$ cat config.mk
export PLATFORM = asap7
export DESIGN_NAME = control_fsm_flat
export DESIGN_NICKNAME = d
export VERILOG_FILES = /design/src/rtl/control_fsm_if.sv /design/src/rtl/control_fsm.sv /design/src/flat_wrapper.sv
export SDC_FILE = /design/constraint.sdc
export NUM_CORES = 1
export LEC_CHECK = 0
export BUFFER_PORTS_ARGS = -buffer_cell BUFx2_ASAP7_75t_R
export CORE_UTILIZATION = 47
export CORNER = WC
export DETAILED_ROUTE_END_ITERATION = 12
export MAX_ROUTING_LAYER = M5
export PLACE_DENSITY = 0.79
export RECOVER_POWER = 50
export SYNTH_ARGS = -nofsm -noshare
export SYNTH_HDL_FRONTEND = slang
export SYNTH_SLANG_ARGS = --single-unit
$ cat constraint.sdc
# times in ps, capacitances in fF
create_clock -name clk -period 761 [get_ports clk]
set_input_delay 152.2 -clock clk [delete_from_list [all_inputs] [get_ports clk]]
set_output_delay 152.2 -clock clk [all_outputs]
set_load 1 [all_outputs]
$ cat src/rtl/control_fsm_if.sv
// Handshake and control bus for the multi-cycle accumulator control FSM.
interface control_fsm_if;
  logic [3:0] opcode;
  logic       mem_ready;
  logic       acc_zero;
  logic       pc_write, ir_write, mem_read, mem_write, iord;
  logic       acc_write, acc_src, aluout_write;
  logic [1:0] alu_src_b;
  logic [2:0] alu_op;
  logic [1:0] pc_src;
  logic       halted, illegal;
  logic [3:0] state;

  modport master (
    output opcode, mem_ready, acc_zero,
    input  pc_write, ir_write, mem_read, mem_write, iord,
           acc_write, acc_src, aluout_write, alu_src_b, alu_op, pc_src,
           halted, illegal, state
  );

  modport slave (
    input  opcode, mem_ready, acc_zero,
    output pc_write, ir_write, mem_read, mem_write, iord,
           acc_write, acc_src, aluout_write, alu_src_b, alu_op, pc_src,
           halted, illegal, state
  );
endinterface

$ cat src/rtl/control_fsm.sv
// Multi-cycle control FSM for a 4-bit-opcode accumulator CPU.
// Build option ILLEGAL_TRAP_EN: undefined opcodes halt instead of acting as NOPs.
module control_fsm (
  input  logic         clk,
  input  logic         reset,
  control_fsm_if.slave bus
);
  typedef enum logic [3:0] {
    FETCH  = 4'd0, DECODE = 4'd1, EXEC   = 4'd2, MEM_RD = 4'd3, MEM_WR = 4'd4,
    WB_ALU = 4'd5, BRANCH = 4'd6, JUMP   = 4'd7, HALT   = 4'd8, WB_MEM = 4'd9
  } state_t;

  state_t cur, nxt;
  logic   undef_op;

  assign undef_op = (bus.opcode >= 4'd9) && (bus.opcode <= 4'd14);

  always_ff @(posedge clk or posedge reset)
    if (reset) cur <= FETCH;
    else       cur <= nxt;

  always_comb begin
    nxt              = cur;
    bus.pc_write     = 1'b0;
    bus.ir_write     = 1'b0;
    bus.mem_read     = 1'b0;
    bus.mem_write    = 1'b0;
    bus.iord         = 1'b0;
    bus.acc_write    = 1'b0;
    bus.acc_src      = 1'b0;
    bus.aluout_write = 1'b0;
    bus.alu_src_b    = 2'd0;
    bus.alu_op       = 3'd0;
    bus.pc_src       = 2'd0;
    bus.halted       = 1'b0;
    bus.illegal      = 1'b0;
    bus.state        = cur;
    case (cur)
      FETCH: begin
        bus.mem_read = 1'b1;
        if (bus.mem_ready) begin
          bus.ir_write = 1'b1;
          bus.pc_write = 1'b1;
          nxt          = DECODE;
        end
      end
      DECODE: begin
        if (undef_op) begin
          bus.illegal = 1'b1;
`ifdef ILLEGAL_TRAP_EN
          nxt = HALT;
`else
          nxt = FETCH;
`endif
        end else begin
          case (bus.opcode)
            4'd4:    nxt = MEM_RD;
            4'd5:    nxt = MEM_WR;
            4'd7:    nxt = BRANCH;
            4'd8:    nxt = JUMP;
            4'd15:   nxt = HALT;
            default: nxt = EXEC;
          endcase
        end
      end
      EXEC: begin
        bus.aluout_write = 1'b1;
        // ADDI uses the immediate with ADD; register ops take the op from opcode[1:0]
        if (bus.opcode == 4'd6) bus.alu_src_b = 2'd1;
        else                    bus.alu_op    = {1'b0, bus.opcode[1:0]};
        nxt = WB_ALU;
      end
      WB_ALU: begin
        bus.acc_write = 1'b1;
        nxt           = FETCH;
      end
      MEM_RD: begin
        bus.mem_read = 1'b1;
        bus.iord     = 1'b1;
        if (bus.mem_ready) nxt = WB_MEM;
      end
      WB_MEM: begin
        bus.acc_write = 1'b1;
        bus.acc_src   = 1'b1;
        nxt           = FETCH;
      end
      MEM_WR: begin
        bus.mem_write = 1'b1;
        bus.iord      = 1'b1;
        if (bus.mem_ready) nxt = FETCH;
      end
      BRANCH: begin
        bus.pc_src   = 2'd1;
        bus.pc_write = bus.acc_zero;
        nxt          = FETCH;
      end
      JUMP: begin
        bus.pc_src   = 2'd2;
        bus.pc_write = 1'b1;
        nxt          = FETCH;
      end
      HALT: bus.halted = 1'b1;
      default: nxt = FETCH;
    endcase
  end
endmodule
$ cat src/flat_wrapper.sv
// flat-port wrapper written by rule: the top's interface ports become plain ports
module control_fsm_flat 
  (clk, reset, bus_opcode, bus_mem_ready, bus_acc_zero, bus_pc_write, bus_ir_write, bus_mem_read, bus_mem_write, bus_iord, bus_acc_write, bus_acc_src, bus_aluout_write, bus_alu_src_b, bus_alu_op, bus_pc_src, bus_halted, bus_illegal, bus_state);
  control_fsm_if bus_i ();
  input  logic clk;
  input  logic reset;
  input wire logic [$bits(bus_i.opcode)-1:0] bus_opcode;
  input wire logic [$bits(bus_i.mem_ready)-1:0] bus_mem_ready;
  input wire logic [$bits(bus_i.acc_zero)-1:0] bus_acc_zero;
  output wire logic [$bits(bus_i.pc_write)-1:0] bus_pc_write;
  output wire logic [$bits(bus_i.ir_write)-1:0] bus_ir_write;
  output wire logic [$bits(bus_i.mem_read)-1:0] bus_mem_read;
  output wire logic [$bits(bus_i.mem_write)-1:0] bus_mem_write;
  output wire logic [$bits(bus_i.iord)-1:0] bus_iord;
  output wire logic [$bits(bus_i.acc_write)-1:0] bus_acc_write;
  output wire logic [$bits(bus_i.acc_src)-1:0] bus_acc_src;
  output wire logic [$bits(bus_i.aluout_write)-1:0] bus_aluout_write;
  output wire logic [$bits(bus_i.alu_src_b)-1:0] bus_alu_src_b;
  output wire logic [$bits(bus_i.alu_op)-1:0] bus_alu_op;
  output wire logic [$bits(bus_i.pc_src)-1:0] bus_pc_src;
  output wire logic [$bits(bus_i.halted)-1:0] bus_halted;
  output wire logic [$bits(bus_i.illegal)-1:0] bus_illegal;
  output wire logic [$bits(bus_i.state)-1:0] bus_state;
  assign bus_i.opcode = bus_opcode;
  assign bus_i.mem_ready = bus_mem_ready;
  assign bus_i.acc_zero = bus_acc_zero;
  assign bus_pc_write = bus_i.pc_write;
  assign bus_ir_write = bus_i.ir_write;
  assign bus_mem_read = bus_i.mem_read;
  assign bus_mem_write = bus_i.mem_write;
  assign bus_iord = bus_i.iord;
  assign bus_acc_write = bus_i.acc_write;
  assign bus_acc_src = bus_i.acc_src;
  assign bus_aluout_write = bus_i.aluout_write;
  assign bus_alu_src_b = bus_i.alu_src_b;
  assign bus_alu_op = bus_i.alu_op;
  assign bus_pc_src = bus_i.pc_src;
  assign bus_halted = bus_i.halted;
  assign bus_illegal = bus_i.illegal;
  assign bus_state = bus_i.state;
  control_fsm u_core (.clk(clk), .reset(reset), .bus(bus_i));
endmodule
==> results.md, run 1 <==
- GRT Overall Usage: 7.03%
- Max Root-Sink Buffers: 2
- Final WL: 158 µm
- Worst R2R Start: u_core.bus.state[1]
- Critical path class: register to primary output
- Final RePlAce weighted congestion: 0.555
- Core Region: 16.8 µm²
- H-Tree Depth: 1
- Drc violations: 0
- Critical Path RT: 609 ps
- Area contributors post-synth: DFFASRHQNx1, BUFx6f, AND5x2
- FMAX: 1.78 GHz
- Wire length on M2: 51 µm
- Final setup margin: 200 ps
- Worst-skew pair later-pin latency: 50 ps
- Dpl ws: 255 ps
- Fill cells: 115
- Die height: 6.23 µm
- Cells after DPL: 117
- Hold-fix buffers, CTS: 0
- Hold Vio Cnt, Final: 0
- Distinct cells, synth: 30
- Register clock-pin slew on the reported worst setup and hold paths: 15 ps
- Vias in the first global route: 665
- Synth Area per Inst: 0.125 µm²
- Largest net degree at the start of global routing: 12
- Sequential cell area: 1.52 µm²
- Nets: 100
- Slew Limit Headroom: 38.7%
- Multi-input gate area: 4.58 µm²
- IO Pins: 29
- Overflow left after global routing: 0
- Routed via count: 675
- Worst hold path type: input pin to async pin
- Sinks on the clock net: 4
- Slew @ Worst Pin: 196 ps
- M4 WL post-DR: 14 µm
- Critical path startpoint: u_core.bus.state[1]
- Post-CTS Setup Bufs: 0
- Avg Vias per Cell: 5.63
- ANT cells: 0
- Non-Filler Instances: 120
- Post-synth top area share: 18.1%
- M3 WL: 77 µm
- Max Slew Vio Count: 0
- Final period util: 73.7%
- Minimum clock period: 561 ps
- Max Cap Viol: 0
- Starting Density: 49.9%
- Post-CTS Resized: 0
- Total CTS buffers: 3
- Initial drt markers: 7
- #FFs+latches synth: 4
- Count of final setup violators: 0
- Port-buffer cells: 26
- Crit Path Max Fanout: 10
- Dominant cell type by area after synthesis: DFFASRHQNx1
- Global-route wire length before repair: 259 µm
- Dpl hpwl: 131 µm
- Worst Setup End Kind: primary output
- WP data arrival: 409 ps
- Leak Pwr: 0.123 µW
- Share of layout cells above drive strength 1: 55.6%
- FP Rows: 15
- Yosys warning count: 1
- Synth Instances: 67
- Outcome: finished clean
- Startpoint types: register
- Horiz. Die Dim: 6.23 µm
- Unrepaired setup endpoints after global routing: no
- ANT nets after route: 0
- Post-synthesis sequential area ratio: 18.1%
- Setup_tns: 0 ps
- Max reg flops: 4
- Layout Skew: 2.47 ps
- Clock Tree Root: BUFx2
- Routed len/inst: 1.32 µm
- Die area: 38.8 µm²
- Layout area overhead: 19.6%
- PwrDens: 5360 nW/µm²
- CTS tree: built
- Drt pass-1 iters: 2
- Peak VDD IR: 1.21 mV
- Post-Syn Area: 8.40 µm²
## per-stage QoR
step | power [µW] | hold WS, ps | utilization [%] | cell area, µm²
floorplan | 49.2 | 137 | - | 8.57
global placement | 49.4 | 164 | 58.6 | 9.87
detailed placement | 49.6 | 165 | 58.6 | 9.87
CTS | 54.6 | 113 | 59.9 | 10.1
global route | 56.4 | 112 | 59.7 | 10.0
finish | 53.8 | 112 | 59.7 | 10.0
## cell usage in the layout, fill, tap and decap left out, types with 2 or more instances in the layout
master | Yosys | final
INVx1 | 6 | 8
AND5x2 | 2 | 2
OR2x2 | 2 | 2
TIEHIx1 | 1 | 4
OA21x2 | 3 | 3
AND4x2 | 5 | 4
AND3x1 | 5 | 5
OR3x1 | 4 | 4
OR4x1 | 2 | 2
DFFASRHQNx1 | 4 | 4
OA211x2 | 2 | 2
TIELOx1 | 1 | 2
AND4x1 | 2 | 3
AO21x1 | 3 | 3
BUFx2 | 3 | 29
## power breakdown
part / leakage [µW] / internal [µW] / switching (µW) / total (µW)
Clock: 0.00283 / 3.08 / 1.87 / 4.95
Sequential: 0.00824 / 7.25 / 7.60 / 14.9
Combinational: 0.112 / 21.0 / 12.9 / 34.0
Total: 0.123 / 31.4 / 22.3 / 53.8
## Yosys cell counts, drive strengths merged
cell and number:
AO221 1, BUF 10, AND5 2, NOR2 1
AND4 7, OR4 2, TIELO 1, AO21 3
XNOR2 1, OA21 3, INV 11, OR3 4
AO22 1, OAI21 1, DFFASRHQN 4, OR2 2
NAND2 1, TIEHI 1, AND2 1, XOR2 1
AND3 6, OA33 1, OA211 2
## per-layer routing
metal  global-route usage, %  share of wire, %
M2                      9.88                32
M3                      11.2                49
M4                      1.62               8.9
M5                      3.80               9.5
M6                         -                 0
M7                         -                 0
## cells by family after synthesis
family                 count (synthesis)  share of synthesized area [%]
AND/OR/NAND/NOR                       26                           34.5
AO/OA/AOI/OAI                         12                           16.1
other                                  2                           1.04
XOR/XNOR                               2                           3.99
flip-flops                             4                           18.1
buffers and inverters                 21                           26.2
## worst paths after layout
kind | slack, ps | endpoint | cells past startpoint
min in group clk | 154 | u_core.bus.state[1] | 3
worst min register to register | 180 | u_core.bus.state[0] | 1
worst min-delay path | 112 | u_core.bus.state[1] | 2
worst max-delay path | 200 | bus_pc_write | 5
worst max register to register | 387 | u_core.bus.state[3] | 3
max in group asynchronous | 633 | u_core.bus.state[3] | 2
## area by class of cell
| type | instances | share of cell area (%) |
|---|---|---|
| Multi-Input combinational cell | 40 | 45.6 |
| Timing Repair Buffer | 26 | 18.9 |
| Sequential cell | 4 | 15.1 |
| Tap cell | 30 | 8.71 |
| Inverter | 11 | 6.97 |
| Tie cell | 6 | 2.61 |
| Clock buffer | 3 | 2.18 |
## worst max-delay path, stage by stage, from the launching register on
cell	delay [ps]
DFFASRHQNx1	166
NOR2x1	55
AND3x2	42
AO21x1	31
OR2x2	34
BUFx2	30
(Power assumes the default switching activity.)
==> run 2: changes to the inputs <==
==> constraint.sdc (replaced) <==
# times in ps, capacitances in fF
create_clock -name clk -period 530 [get_ports clk]
set_input_delay 106 -clock clk [delete_from_list [all_inputs] [get_ports clk]]
set_output_delay 106 -clock clk [all_outputs]
set_load 1 [all_outputs]
==> run 2 against run 1 <==
Cell area grew 0.73%; sequential share of layout area shrank 0.11 points; worst hold slack lost 45 ps; cell count grew 0.83%; utilization grew 0.43 points; count of clock-buffer cells in the layout is the same; setup slack lost 160 ps; register-to-register slack lost 210 ps; combinational power grew 55%; sequential power grew 16%; clock skew shrank 0.16 ps; global-route usage is essentially flat.
==> results.md, run 2 (synthesis results as in run 1) <==
- Total Power: 77.1 µW (was 53.8 µW)
- R2r endpoint: u_core.bus.state[3] (unchanged)
- Reg2reg setup slack: 176 ps (was 387 ps)
- H-Tree Depth: 1 (unchanged)
- Routed via count: 694 (was 675)
- Max Cap Viol: 0 (unchanged)
- Routed len/inst: 1.31 µm (was 1.32 µm)
- Worst hold path type: input pin to async pin (unchanged)
- Final RePlAce weighted congestion: 0.568 (was 0.555)
- Sequential power share: 22.4% (was 27.6%)
- Count of final setup violators: 0 (unchanged)
- Combinational share of power: 68.4% (was 63.2%)
- Hold-fix buffers, CTS: 0 (unchanged)
- Leading cell type in the layout, fill and taps excluded: BUFx2 (unchanged)
- Outcome: finished clean (unchanged)
- Largest net degree at the start of global routing: 12 (unchanged)
- Leak Pwr: 0.124 µW (was 0.123 µW)
- Net Sw Frac: 41.6% (was 41.5%)
- Slew Limit Headroom: 53.9% (was 38.7%)
- Clock Tree Root: BUFx2 (unchanged)
- ANT cells: 0 (unchanged)
- Critical Path RT: 424 ps (was 609 ps)
- Worst R2R Start: u_core.bus.state[0] (was u_core.bus.state[1])
- CTS tree: built (unchanged)
- Max Root-Sink Buffers: 2 (unchanged)
- Starting Density: 49.9% (unchanged)
- Dpl hpwl: 131 µm (about the same)
- Drc violations: 0 (unchanged)
- Total CTS buffers: 3 (unchanged)
- IO Pins: 29 (unchanged)
- Peak VDD IR: 1.80 mV (was 1.21 mV)
- Drt pass-1 iters: 1 (was 2)
- Register clock-pin slew on the reported worst setup and hold paths: 15 ps (about the same)
- Net switching power: 32.1 µW (was 22.3 µW)
- FMAX: 2.04 GHz
- Die height: 6.23 µm (unchanged)
- Max Slew Vio Count: 0 (unchanged)
- Layout area overhead: 20.5% (was 19.6%)
- Final WL: 159 µm (was 158 µm)
- Avg Vias per Cell: 5.74 (was 5.63)
- PwrDens: 7620 nW/µm² (was 5360 nW/µm²)
- Port-buffer cells: 26 (unchanged)
- WP data arrival: 383 ps (was 409 ps)
- Unrepaired setup endpoints after global routing: no (unchanged)
- Critical path class: register to primary output (unchanged)
- Reg2reg path depth: 4 (was 3)
- Layout Skew: 2.31 ps (was 2.47 ps)
- Post-CTS Setup Bufs: 0 (unchanged)
- Core Region: 16.8 µm² (unchanged)
- Share of layout cells above drive strength 1: 56.0% (was 55.6%)
- Sinks on the clock net: 4 (unchanged)
- Int Pwr: 44.9 µW (was 31.4 µW)
- Initial drt markers: 0 (was 7)
- Worst Setup End Kind: primary output (unchanged)
- Nets: 101 (was 100)
- Crit Path Max Fanout: 10 (unchanged)
- Max reg flops: 4 (unchanged)
- Minimum clock period: 489 ps
- Final period util: 92.4%
- Worst-skew pair later-pin latency: 50 ps (about the same)
- ANT nets after route: 0 (unchanged)
- FP Rows: 15 (unchanged)
- GRT Overall Usage: 7.00% (was 7.03%)
- Horiz. Die Dim: 6.23 µm (unchanged)
- Slew @ Worst Pin: 148 ps (was 196 ps)
- Overflow left after global routing: 0 (unchanged)
- Global-route wire length before repair: 257 µm (was 259 µm)
- Vias in the first global route: 667 (was 665)
- Hold Vio Cnt, Final: 0 (unchanged)
- Setup_tns: 0 ps (unchanged)
- Die area: 38.8 µm² (unchanged)
- Clock Power Share: 9.2% (about the same)
- Startpoint types: register (unchanged)
- Post-CTS Resized: 0 (unchanged)
- Commonest cells after routing, fill and taps aside: BUFx2, INVx1, AND3x1 (unchanged)
## run 2: changes by cell type in the layout (fill, tap and decap cells not counted), sizes merged
cell  delta
BUF      +1
## run 2: worst max-delay path by stage
| stage | startpoint | cells past startpoint | end |
|---|---|---|---|
| after floorplan | u_core.bus.state[1] | 5 | bus_alu_src_b[0] |
| after global placement | u_core.bus.state[1] | 5 | bus_alu_src_b[0] |
| after detailed placement | u_core.bus.state[1] | 5 | bus_alu_src_b[0] |
| after CTS | u_core.bus.state[1] | 5 | bus_alu_src_b[0] |
| after global routing | u_core.bus.state[1] | 5 | bus_alu_src_b[0] |
| final | u_core.bus.state[1] | 5 | bus_alu_src_b[0] |
## run 2: critical path, stage by stage, from the launching register on
cell         delay [ps]
DFFASRHQNx1          83
BUFx2                65
INVx11               19
AND4x1               66
AND5x2               68
BUFx2                30
## run 2: power by group through the flow
stage / Combinational, µW / Clock [µW] / Sequential (µW)
after detailed placement: 53.5 / 0 / 17.6
after floorplan: 57.7 / 0 / 12.9
after global placement: 53.5 / 0 / 17.4
final: 52.8 / 7.13 / 17.3
after CTS: 53.8 / 7.16 / 17.5
after global routing: 55.2 / 7.53 / 17.8
## run 2: per-stage QoR
stage | worst slack [ps] | instances | instance area (µm²) | hold slack [ps] | util [%]
after detailed placement | 99.3 | 118 | 9.94 | 119 | 59.0
after global routing | 28.4 | 121 | 10.1 | 66.5 | 60.1
after global placement | 102 | 118 | 9.94 | 118 | 59.0
after floorplan | 142 | 71 | 8.57 | 90.6 | -
final | 40.5 | 121 | 10.1 | 66.5 | 60.1
after CTS | 40.8 | 121 | 10.2 | 66.8 | 60.3
## run 2: per-layer routing
layer,vias to the layer above,routed length [µm],GRT usage (%)
M1,274,-,-
M6,0,0,-
M2,356,52,9.44
M4,16,17,2.20
M5,0,15,3.56
M7,-,0,-
M3,48,74,11.2
## run 2: area by class of cell
type / count / area, µm²
Multi-Input combinational cell: 40 / 4.58
Tie cell: 6 / 0.262
Sequential cell: 4 / 1.52
Fill cell: 105 / 6.72
Clock buffer: 3 / 0.219
Timing Repair Buffer: 27 / 1.97
Inverter: 11 / 0.700
Tap cell: 30 / 0.875
==> run 3: changes to the inputs <==
--- a/config.mk
+++ b/config.mk
@@ -5,7 +5,7 @@
 export SDC_FILE = /design/constraint.sdc
 export NUM_CORES = 1
 export LEC_CHECK = 0
-export BUFFER_PORTS_ARGS = -buffer_cell BUFx2_ASAP7_75t_R
+export BUFFER_PORTS_ARGS = -buffer_cell BUFx3_ASAP7_75t_R
 export CORE_UTILIZATION = 47
 export CORNER = WC
 export DETAILED_ROUTE_END_ITERATION = 12
==> run 3 against run 2 <==
Cell count stayed put; first-iteration DRC count up 20; die area is the same; clock skew down 0.19 ps; flip-flop and latch count did not move; setup slack better by 5.0 ps; critical path depth unchanged; count of clock-buffer cells in the layout stayed put; combinational power rose by 6.2%.
==> results.md, run 3 (synthesis results as in run 1) <==
- Dpl ws: 102 ps (was 99.3 ps)
- Final period util: 91.4% (was 92.4%)
- Commonest cells after routing, fill and taps aside: BUFx3, INVx1, BUFx2 (was BUFx2, INVx1, AND3x1)
- Slew Limit Headroom: 55.0% (was 53.9%)
- M4 WL post-DR: 16 µm (was 17 µm)
- Leak Pwr: 0.142 µW (was 0.124 µW)
- CP bufs+invs: 3 (unchanged)
- Worst R2R Start: u_core.bus.state[0] (unchanged)
- Initial drt markers: 20 (was 0)
- Max Slew Vio Count: 0 (unchanged)
- Slew @ Worst Pin: 144 ps (was 148 ps)
- Crit path largest cell delay: 81 ps (was 83 ps)
- Final Cell Area: 10.4 µm² (was 10.1 µm²)
- Final setup margin: 45.5 ps (was 40.5 ps)
- Max reg flops: 4 (unchanged)
- Total Power: 80.4 µW (was 77.1 µW)
- FMAX: 2.06 GHz (was 2.04 GHz)
- Post-CTS Resized: 0 (unchanged)
- CP delay by family, top: simple AND/OR/NAND/NOR gates (unchanged)
- R2r endpoint: u_core.bus.state[3] (unchanged)
- Worst Setup End Kind: primary output (unchanged)
- Worst path cell trace: BUFx2 -> INVx11 -> AND4x1 -> AND5x2 -> BUFx3 (was BUFx2 -> INVx11 -> AND4x1 -> AND5x2 -> BUFx2)
- Vias in the first global route: 715 (was 667)
- Hold Vio Cnt, Final: 0 (unchanged)
- Final RePlAce weighted congestion: 0.587 (was 0.568)
- Hold-fix buffers, CTS: 0 (unchanged)
- ANT nets after route: 0 (unchanged)
- Drc violations: 0 (unchanged)
- Overflow left after global routing: 0 (unchanged)
- H-Tree Depth: 1 (unchanged)
- Outcome: finished clean (unchanged)
- Dpl hpwl: 130 µm (was 131 µm)
- Global-route wire length before repair: 275 µm (was 257 µm)
- Final WL: 154 µm (was 159 µm)
- Die area: 38.8 µm² (unchanged)
- Total CTS buffers: 3 (unchanged)
- Routed via count: 638 (was 694)
- M3 WL: 78 µm (was 74 µm)
- Count of final setup violators: 0 (unchanged)
- Reg2reg path depth: 4 (unchanged)
- Port-buffer cells: 26 (unchanged)
- Worst-skew pair later-pin latency: 50 ps (about the same)
- Die height: 6.23 µm (unchanged)
- Setup_tns: 0 ps (unchanged)
- ANT cells: 0 (unchanged)
- WP data arrival: 378 ps (was 383 ps)
- Startpoint types: register (unchanged)
- Unrepaired setup endpoints after global routing: no (unchanged)
- Post-CTS Setup Bufs: 0 (unchanged)
- Avg Vias per Cell: 5.27 (was 5.74)
- Register clock-pin slew on the reported worst setup and hold paths: 15 ps (about the same)
- Nets: 101 (unchanged)
- Starting Density: 49.9% (unchanged)
- Core Region: 16.8 µm² (unchanged)
- Critical path class: register to primary output (unchanged)
- Layout Skew: 2.11 ps (was 2.31 ps)
- Crit-path slowest cell: DFFASRHQNx1 (unchanged)
- CTS tree: built (unchanged)
- Drt pass-1 iters: 2 (was 1)
- Leading cell type in the layout, fill and taps excluded: BUFx3 (was BUFx2)
- Worst hold path type: input pin to async pin (unchanged)
- Clock Tree Root: BUFx2 (unchanged)
- Peak VDD IR: 1.74 mV (was 1.80 mV)
- Layout area overhead: 24.3% (was 20.5%)
- Minimum clock period: 484 ps (was 489 ps)
- Max Cap Viol: 0 (unchanged)
- Reg2reg setup slack: 175 ps (was 176 ps)
- Routed len/inst: 1.27 µm (was 1.31 µm)
- Wire length on M2: 46 µm (was 52 µm)
- FP Rows: 15 (unchanged)
- Max Root-Sink Buffers: 2 (unchanged)
- Crit Path Max Fanout: 10 (unchanged)
- Largest net degree at the start of global routing: 12 (unchanged)
- Horiz. Die Dim: 6.23 µm (unchanged)
- Final core utilization: 62.0% (was 60.1%)
- Sinks on the clock net: 4 (unchanged)
- Critical Path RT: 424 ps (about the same)
- Share of layout cells above drive strength 1: 56.0% (unchanged)
- Dpl cell area: 10.3 µm² (was 9.94 µm²)
- PwrDens: 7700 nW/µm² (was 7620 nW/µm²)
- GRT Overall Usage: 7.37% (was 7.00%)
- IO Pins: 29 (unchanged)
[run 3: cell count changes in the layout (fill, tap and decap cells not counted)]
cell and delta:
BUFx3 +22, BUFx2 -22
[run 3: area by class of cell]
cell class | instances | area [µm²]
Multi-Input combinational cell | 40 | 4.58
Sequential cell | 4 | 1.52
Inverter | 11 | 0.700
Tap cell | 30 | 0.875
Timing Repair Buffer | 27 | 2.29
Fill cell | 105 | 6.40
Tie cell | 6 | 0.262
Clock buffer | 3 | 0.219
[run 3: where the power goes]
part | leakage [µW] | switching, µW | total [µW] | internal (µW)
clock | 0.00283 | 2.69 | 7.11 | 4.42
combinational | 0.131 | 22.7 | 56.1 | 33.3
sequential | 0.00824 | 6.69 | 17.1 | 10.4
total | 0.142 | 32.1 | 80.4 | 48.1
[run 3: how the worst max path moves through the flow]
stage	from	to	slack [ps]	cells past startpoint
2_1_floorplan	u_core.bus.state[1]	bus_alu_src_b[0]	142	5
3_3_place_gp	u_core.bus.state[1]	bus_alu_src_b[0]	104	5
3_5_place_dp	u_core.bus.state[1]	bus_alu_src_b[0]	102	5
4_1_cts	u_core.bus.state[1]	bus_alu_src_b[0]	44	5
5_1_grt	u_core.bus.state[1]	bus_alu_src_b[0]	28	5
6_report	u_core.bus.state[1]	bus_alu_src_b[0]	46	5
[run 3: stage by stage]
step	cells	hold slack, ps
floorplan	71	90.6
global placement	118	116
detailed placement	118	116
CTS	121	63.6
global route	121	64.4
finish	121	65.3
[run 3: worst register-to-register path: cells and delay by family (launching register included)]
| kind | cells | stage delay [ps] |
|---|---|---|
| simple gates | 2 | 107 |
| flops | 1 | 143 |
| compound gates | 1 | 38 |
| buf+inv | 1 | 34 |
[run 3: per-layer routing]
layer | vias up | global-route usage (%) | share of wire, %
M1 | 273 | - | -
M2 | 304 | 10.2 | 30
M3 | 46 | 12.4 | 51
M4 | 15 | 1.74 | 10
M5 | 0 | 3.21 | 7.8
M6 | 0 | - | 0
M7 | - | - | 0
